`config.mk`:
```
export PLATFORM = asap7
export DESIGN_NAME = alu
export DESIGN_NICKNAME = d
export VERILOG_FILES = /design/src/rtl/alu.sv
export SDC_FILE = /design/constraint.sdc
export NUM_CORES = 1
export LEC_CHECK = 0
export CAP_MARGIN = 20
export CORE_MARGIN = 3
export CORE_UTILIZATION = 40
export CORNER = WC
export DETAILED_ROUTE_END_ITERATION = 10
export DONT_BUFFER_PORTS = 1
export HOLD_SLACK_MARGIN = 15.0
export PLACE_DENSITY_LB_ADDON = 0.05
export SLEW_MARGIN = 30
export SYNTH_ARGS = -nofsm -noshare
export SYNTH_HDL_FRONTEND = slang
export SYNTH_SLANG_ARGS = --single-unit
```
`constraint.sdc`:
```
# times in ps, capacitances in fF
create_clock -name clock -period 650 [get_ports clock]
set_input_delay 130 -clock clock [delete_from_list [all_inputs] [get_ports clock]]
set_output_delay 130 -clock clock [all_outputs]
set_load 5 [all_outputs]
```
`src/rtl/alu.sv`:
```
// 8-bit registered ALU: 16 opcodes, 9-bit result, carry and zero flags, one cycle of latency.
// Optional signed-overflow output is enabled by defining ALU_OVERFLOW_FLAG_EN.
module alu (
  input  logic       clock,
  input  logic       resetn,
  input  logic [7:0] op1,
  input  logic [7:0] op2,
  input  logic [3:0] opcode,
  output logic [8:0] result,
  output logic       carry_flag,
`ifdef ALU_OVERFLOW_FLAG_EN
  output logic       overflow_flag,
`endif
  output logic       zero_flag
);

  typedef enum logic [3:0] {
    OpAdd  = 4'h0,
    OpSub  = 4'h1,
    OpAnd  = 4'h2,
    OpOr   = 4'h3,
    OpXor  = 4'h4,
    OpNand = 4'h5,
    OpNor  = 4'h6,
    OpXnor = 4'h7,
    OpNot  = 4'h8,
    OpShl  = 4'h9,
    OpShr  = 4'hA,
    OpRol  = 4'hB,
    OpRor  = 4'hC,
    OpInc  = 4'hD,
    OpDec  = 4'hE,
    OpCmp  = 4'hF
  } op_e;

  logic [8:0] result_d, result_q;
  logic       carry_d, carry_q;
  logic       zero_d, zero_q;
  logic       ovf_d, ovf_q;
  op_e        op;

  assign op = op_e'(opcode);

  always_comb begin
    result_d = 9'h000;
    carry_d  = 1'b0;
    unique case (op)
      OpAdd: begin
        result_d = {1'b0, op1} + {1'b0, op2};
        carry_d  = result_d[8];
      end
      OpSub: begin
        result_d = {1'b0, op1} - {1'b0, op2};
        carry_d  = result_d[8];
      end
      OpAnd:  result_d = {1'b0, op1 & op2};
      OpOr:   result_d = {1'b0, op1 | op2};
      OpXor:  result_d = {1'b0, op1 ^ op2};
      OpNand: result_d = {1'b0, ~(op1 & op2)};
      OpNor:  result_d = {1'b0, ~(op1 | op2)};
      OpXnor: result_d = {1'b0, ~(op1 ^ op2)};
      OpNot:  result_d = {1'b0, ~op1};
      OpShl: begin
        result_d = {op1, 1'b0};
        carry_d  = op1[7];
      end
      OpShr: begin
        result_d = {2'b00, op1[7:1]};
        carry_d  = op1[0];
      end
      OpRol: begin
        result_d = {1'b0, op1[6:0], op1[7]};
        carry_d  = op1[7];
      end
      OpRor: begin
        result_d = {1'b0, op1[0], op1[7:1]};
        carry_d  = op1[0];
      end
      OpInc: begin
        result_d = {1'b0, op1} + 9'd1;
        carry_d  = result_d[8];
      end
      OpDec: begin
        result_d = {1'b0, op1} - 9'd1;
        carry_d  = result_d[8];
      end
      OpCmp: begin
        result_d = {6'b0, (op1 > op2), (op1 == op2), (op1 < op2)};
        carry_d  = (op1 < op2);
      end
      default: begin
        result_d = 9'h000;
        carry_d  = 1'b0;
      end
    endcase
    // Bit 8 is deliberately excluded so that 0x80+0x80 still reports zero.
    zero_d = (result_d[7:0] == 8'h00);
  end

  always_comb begin
    ovf_d = 1'b0;
    unique case (op)
      OpAdd:   ovf_d = (op1[7] == op2[7]) && (result_d[7] != op1[7]);
      OpSub:   ovf_d = (op1[7] != op2[7]) && (result_d[7] != op1[7]);
      OpInc:   ovf_d = (op1 == 8'h7F);
      OpDec:   ovf_d = (op1 == 8'h80);
      default: ovf_d = 1'b0;
    endcase
  end

  // resetn is active-high despite its name.
  always_ff @(posedge clock) begin
    if (resetn) begin
      result_q <= 9'h000;
      carry_q  <= 1'b0;
      zero_q   <= 1'b0;
      ovf_q    <= 1'b0;
    end else begin
      result_q <= result_d;
      carry_q  <= carry_d;
      zero_q   <= zero_d;
      ovf_q    <= ovf_d;
    end
  end

  assign result     = result_q;
  assign carry_flag = carry_q;
  assign zero_flag  = zero_q;

`ifdef ALU_OVERFLOW_FLAG_EN
  assign overflow_flag = ovf_q;
`else
  logic unused_ovf;
  assign unused_ovf = ovf_q;
`endif

endmodule

```
## Yosys cells after proc, flatten, opt, wreduce, memory -nomap -nowiden

Index checks and enable logic that the tools add are counted.

| storage, ports and cells | value |
|---|---|
| input bits | 22 |
| bits in latches | 0 |
| word-level logic and storage cells | 38 |
| register bits after elaboration | 11 |
| memories kept | 0 |
| bits in writable memories | 0 |
| memory bits (read-only) | 0 |

| operators by class | value |
|---|---|
| equal/unequal tests | 16 |
| reductions and logical operators | 4 |
| add/sub/neg operators | 4 |
| shift-type cells | 0 |
| multiplexer cells | 2 |
| multiply operators | 0 |
| magnitude comparators | 2 |
| bitwise gates (word level) | 7 |
| divide/modulo/power cells | 0 |

Operator list:

| operator | count |
|---|---|
| case mux 9 bit (16 select lines) | 1 |
| == test 4 bit (second input constant) | 8 |
| inverter 8 bit | 4 |
| == test 4 x 3 -> 1 bit (second input constant) | 4 |
| adder 8 x 1 -> 9 bit (second input constant) | 1 |
| adder 8 x 8 -> 9 bit | 1 |
| subtractor 8 x 1 -> 9 bit (second input constant) | 1 |
| subtractor 8 x 8 -> 9 bit | 1 |
| AND 8 bit | 1 |
| == test 4 x 2 -> 1 bit (second input constant) | 2 |
| == test 8 bit | 1 |
| > comparator 8 bit | 1 |
| logical NOT 8 bit | 1 |
| less-than comparator 8 bit | 1 |
| bitwise OR 8 bit | 1 |
| bitwise XOR 8 bit | 1 |
| case mux 1 bit (7 select lines) | 1 |
| == test 4 x 1 -> 1 bit (second input constant) | 1 |
| logical NOT 4 bit | 1 |
| OR reduction 2 bit | 2 |

## Logic depth before layout (Yosys ltp)

Gate-level depths: netlist (run 1).

| depth | value |
|---|---|
| depth in word-level cells | 4 |
| mapped depth | 12 |

## Least setup slack after synthesis (run 1)

No wires, ideal clock.

| path | value |
|---|---|
| kind | input to register |
| from | input port op1[0] |
| to | register zero_q (netlist: zero_flag) |
| required time | 620.0 ps |
| setup slack | 5.2 ps |
| arrival time | 614.9 ps |
| library setup time | 30.0 ps |
| stages on the path | 12 |
| path through | BUFx6f -> BUFx2 -> NOR2x1 -> FAx1 -> INVx1 -> MAJx2 -> MAJx2 -> OA221x2 -> NAND2x1 -> AO32x1 -> AND5x1 -> AND4x2 |

| between the ends | value |
|---|---|
| cells in the longest elaborated chain, start to end | 4 |
| elaborated cells on any way between the ends | 16 |
| those cells by class | add/sub: 4; order compare: 2; eq/ne: 1; mux: 1; bitwise: 7; reduce/logical: 1 |

Ends and longest elaborated chain:

| element | line | text |
|---|---|---|
| start: declaration | 6 | `input logic [7:0] op1,` |
| branches (longest 2 deep; another with subtractor 8 x 1 -> 9 bit) | n/a |  |
| case mux 9 bit (16 select lines) (*) | 47 | `unique case (op)` |
| logical NOT 8 bit (*) | 97 | `zero_d = (result_d[7:0] == 8'h00);` |
| end signal: assignment | 121 | `zero_q <= zero_d;` |
| end: declaration | 38 | `logic zero_d, zero_q;` |

Mark *: on every way between the ends.
A chain may end at the register's enable or synchronous reset.

## Worst setup path after layout (run 1)

| path | value |
|---|---|
| from | input port op2[0] |
| to | register zero_q (netlist: zero_flag) |

| between the ends | value |
|---|---|
| cells in the longest elaborated chain, start to end | 4 |
| elaborated cells on any way between the ends | 13 |
| those cells by class | add/sub: 2; order compare: 2; eq/ne: 1; mux: 1; bitwise: 6; reduce/logical: 1 |

Ends and longest elaborated chain:

| element | line | text |
|---|---|---|
| start: declaration | 7 | `input logic [7:0] op2,` |
| branches (longest 2 deep; another with subtractor 8 x 8 -> 9 bit) | n/a |  |
| case mux 9 bit (16 select lines) (*) | 47 |  |
| logical NOT 8 bit (*) | 97 |  |

Marked as above.

==> results.py, run 1 <==
metrics = {
    "min_path": {
        "hp-class": "in -> reg",
    },
    "critical_path": {
        "slowest_stage": "AND5x1",
        "start_kind": "input port",
        "cp.depth": 11,
        "arrival_ps": 579,
        "worst-path-buf-inv": 2,
        "critPathLaunch": "op2[0]",
        "crit_chain": "INVx2 > NOR2x1 > FAx1 > INVx1 > MAJx2 > MAJx2 > OA221x2 > NAND2x1 > AO32x1 > AND5x1 > AND4x2",
        "path_common_cell": "MAJx2",
        "crit_path_end_kind": "flip-flop",
        "critPathMaxFanout": 9,
        "critical_path.endpoint": "zero_flag",
        "cp.required_ps": 687,
        "crit_type": "in -> reg",
        "cp_top_family": "simple AND/OR/NAND/NOR gates",
        "max_stage_delay_ps": 64,
    },
    "floorplan": {
        "ios": 33,
        "dieArea_um2": 245,
        "start_util": 0.422,
        "die_w_um": 15.6,
        "placeableCoreArea_um2": 88.2,
        "die_y_um": 15.6,
        "rows": 34,
    },
    "power": {
        "p_sw_w": 0.0000248,
        "total_leakage_power_nw": 372,
        "seq_power_share": 0.266,
        "pwr-share-comb": 0.595,
        "powerDensity_nw_per_um2": 1860,
        "max-vdd-ir-drop_mv": 0.684,
        "swShare": 0.363,
        "power.internal_w": 0.0000431,
        "clkPwrFrac": 0.139,
    },
    "detailed_routing": {
        "wl_m2_um": 405,
        "wl_per_cell_um": 2.77,
        "viasPerCell": 8.39,
        "via_count": 3280,
        "ant_nets": 0,
        "wl_m4_um": 172,
        "wl_um": 1080,
        "wl_m3_um": 467,
        "drt_pre_antenna_iters": 4,
        "drcViolationCount": 0,
        "first_iter_violations": 79,
    },
    "clock_network": {
        "clockBufferDepth": 2,
        "cts_resized": 0,
        "cts_max_level": 1,
        "cts.sinks": 11,
        "postCtsSetupRepairBufs": 0,
        "cts_tree": "built",
        "clock-root-buffer": "BUFx2",
        "holdBufCountCts": 0,
        "clk_pin_slew_ps": 29,
        "numCtsBuffers": 3,
    },
    "finish": {
        "final_cell_mix": "INVx1 (38), NAND2x1 (29), AO21x1 (22)",
        "drive_above_1_share": 0.322,
        "diodes": 0,
        "final_nets": 350,
        "n_fill_cell": 469,
        "final_common_cell": "INVx1",
        "area_growth_syn_to_layout_pct": -1.25,
    },
    "synthesis": {
        "ys.flop_type": "DFFHQNx1",
        "synth_area_leaders": "DFFHQNx1 (8.6%), NAND2x1 (6.8%), AO21x1 (5.2%)",
        "synth-seq-cells": 11,
        "yosysTopAreaCellShare": 0.0862,
        "synth_area_per_cell_um2": 0.108,
        "yosysTopAreaCell": "DFFHQNx1",
        "synthesis.nets": 371,
        "ys_types": 43,
        "ys_seq_area_frac": 0.0862,
        "synthCells": 345,
        "yosys_warnings": 1,
        "synthArstFlopShare": 0,
        "synth_area_um2": 37.2,
    },
    "sta": {
        "finalHoldViolCount": 0,
        "slew_viol_final": 0,
        "fin_setup_tns_ps": 0,
        "whs_ps": 60.4,
        "min_period_over_period": 0.834,
        "finalSetupViolCount": 0,
        "rsz0062_at_grt": "false",
        "tightest_slew_ps": 134,
        "min_period_ps": 542,
        "max_freq_mhz": 1850,
        "maxSlewHeadroom": 0.583,
    },
    "global_routing": {
        "overflow": 0,
        "grt_pass1_vias": 2717,
        "grtUsageTotal": 0.0501,
        "grt_max_degree": 25,
        "grt_first_pass_wirelength_um": 1580,
    },
    "placement": {
        "gp_congestion": 0.601,
        "io_buffers": 0,
        "dp.final_hpwl_um": 832,
    },
    "flow_run": {
        "maxCapViolations": 0,
    },
    "status": {
        "status": "complete, no violations",
    },
}
==> how the worst min path moves through the flow <==
stage / startpoint / endpoint / slack (ps) / cells after the start
global route: resetn / result[2] / 56 / 1
global placement: resetn / result[7] / 127 / 1
floorplan: resetn / result[7] / 176 / 2
detailed placement: resetn / result[7] / 127 / 1
finish: resetn / result[7] / 60 / 1
CTS: resetn / result[7] / 60 / 1
==> power groups by stage <==
stage / clock [W] / combinational, W / sequential, W
2_1_floorplan: 0 / 0.0000441 / 0.0000187
3_3_place_gp: 0 / 0.0000409 / 0.0000187
3_5_place_dp: 0 / 0.0000405 / 0.0000187
4_1_cts: 0.00000973 / 0.0000406 / 0.0000182
5_1_grt: 0.0000103 / 0.0000423 / 0.0000182
6_report: 0.00000952 / 0.0000406 / 0.0000181
==> routing by layer <==
layer	track usage	share of wire
M3	0.0911	0.43
M7	0	0
M4	0.0294	0.16
M2	0.112	0.37
M6	0	0
M5	0.0120	0.034
==> registers in the layout, indices dropped and copies added, names as in the netlist <==
signal,count
result,9
zero_flag,1
carry_flag,1
==> through the flow <==
| step | setup WS, ps | cells | area, µm² | power, W | util |
|---|---|---|---|---|---|
| floorplan | 5.19 | 345 | 37.2 | 0.0000628 | - |
| global placement | 46.4 | 387 | 36.5 | 0.0000596 | 0.413 |
| detailed placement | 42.4 | 387 | 36.5 | 0.0000592 | 0.413 |
| CTS | 108 | 391 | 36.8 | 0.0000684 | 0.417 |
| global route | 94.9 | 391 | 36.8 | 0.0000708 | 0.417 |
| finish | 108 | 391 | 36.8 | 0.0000683 | 0.417 |
==> Yosys cell counts (10+ instances only) <==
cell type  number
NOR2x1         18
OA21x2         18
AO21x1         22
XNOR2x2        11
OR3x1          20
INVx1          38
NAND2x1        29
OR4x1          14
AND4x1         10
DFFHQNx1       11
BUFx2          15
XOR2x2         10
OA211x2        13
MAJx2          14
AND3x1         14
==> cell families after synthesis <==
group	share of synthesized area
compound gates	0.284
xor+xnor	0.0905
fa+ha+maj	0.0713
buf+inv	0.134
flops	0.0862
simple gates	0.335
==> area by class of cell <==
type                            count  area [µm²]  area share
Tap cell                           68        1.98      0.0539
Inverter                           41        1.87      0.0508
Sequential cell                    11        3.21      0.0873
Multi-Input combinational cell    262        29.0       0.790
Timing Repair Buffer                5       0.365     0.00992
Clock buffer                        4       0.292     0.00793
Note: power is estimated with default switching activity, not from simulation.
==> run 2: changes to the inputs <==
==> constraint.sdc (replaced) <==
# times in ps, capacitances in fF
create_clock -name clock -period 470 [get_ports clock]
set_input_delay 94 -clock clock [delete_from_list [all_inputs] [get_ports clock]]
set_output_delay 94 -clock clock [all_outputs]
set_load 5 [all_outputs]
==> results.py, run 2 (same netlist as run 1, synthesis figures left out) <==
metrics = {
    "global_routing": {
        "grt_first_pass_wirelength_um": 1680,
        "grt_max_degree": 25,
        "overflow": 0,
        "grtUsageTotal": 0.0530,
        "grt_pass1_vias": 3052,
    },
    "floorplan": {
        "die_y_um": 15.6,
        "placeableCoreArea_um2": 88.2,
        "ios": 33,
        "rows": 34,
        "start_util": 0.422,
        "die_w_um": 15.6,
        "dieArea_um2": 245,
    },
    "power": {
        "max-vdd-ir-drop_mv": 1.15,
        "total_leakage_power_nw": 466,
        "powerDensity_nw_per_um2": 2480,
        "total_power_w": 0.000105,
    },
    "critical_path": {
        "crit_type": "in -> reg",
        "start_kind": "input port",
        "path_common_cell": "AND5x1",
        "arrival_ps": 503,
        "cp_top_family": "simple AND/OR/NAND/NOR gates",
        "crit_chain": "AO21x1 > AO22x2 > AND2x2 > FAx1 > OA21x2 > AND4x1 > AND5x1 > AND5x1 > AND4x2",
        "crit_path_end_kind": "flip-flop",
        "critPathMaxFanout": 14,
        "max_stage_delay_ps": 61,
        "cp.required_ps": 507,
        "worst-path-buf-inv": 0,
        "slowest_stage": "AND5x1",
    },
    "clock_network": {
        "clock-root-buffer": "BUFx2",
        "clk_pin_slew_ps": 29,
        "cts_max_level": 1,
        "clockBufferDepth": 2,
        "cts_tree": "built",
        "cts.sinks": 11,
        "numCtsBuffers": 3,
    },
    "finish": {
        "fin_cells": 456,
        "drive_above_1_share": 0.443,
        "largest_reg_flops": 9,
        "diodes": 0,
        "final_cell_mix": "BUFx2 (61), INVx1 (37), NAND2x1 (29)",
        "final_nets": 415,
        "final_common_cell": "BUFx2",
        "area_growth_syn_to_layout_pct": 13.4,
    },
    "placement": {
        "dp_cells": 449,
        "gp_congestion": 0.610,
        "io_buffers": 0,
        "dp.final_hpwl_um": 922,
    },
    "detailed_routing": {
        "wl_m4_um": 128,
        "via_count": 3463,
        "wl_um": 1130,
        "viasPerCell": 7.59,
        "drcViolationCount": 0,
        "drt_pre_antenna_iters": 4,
        "wl_per_cell_um": 2.49,
        "first_iter_violations": 119,
        "top_layer_used": "M5",
        "wl_m3_um": 537,
        "wl_m2_um": 415,
        "ant_nets": 0,
    },
    "sta": {
        "max_freq_mhz": 2150,
        "min_period_ps": 466,
        "rsz0062_at_grt": "true",
        "finalHoldViolCount": 0,
        "slew_viol_final": 0,
        "whs_ps": 24.1,
        "fin_setup_tns_ps": 0,
        "finalSetupViolCount": 0,
        "min_period_over_period": 0.991,
        "maxSlewHeadroom": 0.685,
        "tightest_slew_ps": 101,
    },
    "min_path": {
        "hp-class": "in -> reg",
    },
    "status": {
        "status": "complete, no violations",
    },
    "flow_run": {
        "maxCapViolations": 0,
    },
}
run 2: cell count changes in the layout (fill, tap and decap cells not counted), sizes merged:
cell     previous run  this run
INV                41        40
CKINVDC             0         1
BUF                 9        74
run 2: metrics by stage:
step                worst slack, ps  area [µm²]   util
global placement              -78.8        41.5  0.470
floorplan                     -92.7        38.4      -
detailed placement            -76.7        41.5  0.470
finish                         4.35        42.2  0.479
global route                  -5.82        42.2  0.479
CTS                            2.30        41.9  0.475
run 2: path summary, 6_finish.rpt:
path	cells after the start	endpoint	slack [ps]	start
max	9	zero_flag	4	op1[1]
min	1	result[3]	24	resetn
run 2: final cells by class:
class,count,area [µm²]
fillers,542,46.0
multi-input cells,262,29.2
repair buffers,70,5.41
flip-flops and latches,11,3.21
inverters,41,2.16
well taps,68,1.98
clock buffers,4,0.292
run 2: report_power, final:
group | internal [W] | switching [W] | leakage (nW)
registers | 0.0000246 | 0.000000498 | 30.9
clock network | 0.00000669 | 0.00000659 | 3.77
logic | 0.0000362 | 0.0000299 | 431
total | 0.0000674 | 0.0000370 | 466
run 2: layer usage:
layer / global-route usage / vias up
M1: - / 1324
M2: 0.112 / 1854
M3: 0.109 / 249
M4: 0.0192 / 36
M5: 0.0156 / 0
M6: 0 / 0
M7: 0 / -
run 2: what timing repair did:
| item | 4_1_cts | 5_1_grt |
|---|---|---|
| setup endpoints to repair | 1 | 1 |
| gates resized for setup | 2 | 3 |
| hold buffers | 0 | 0 |
| setup buffers | 2 | 1 |
| pin swaps | 5 | 1 |
| endpoints found under the hold margin | 0 | 0 |
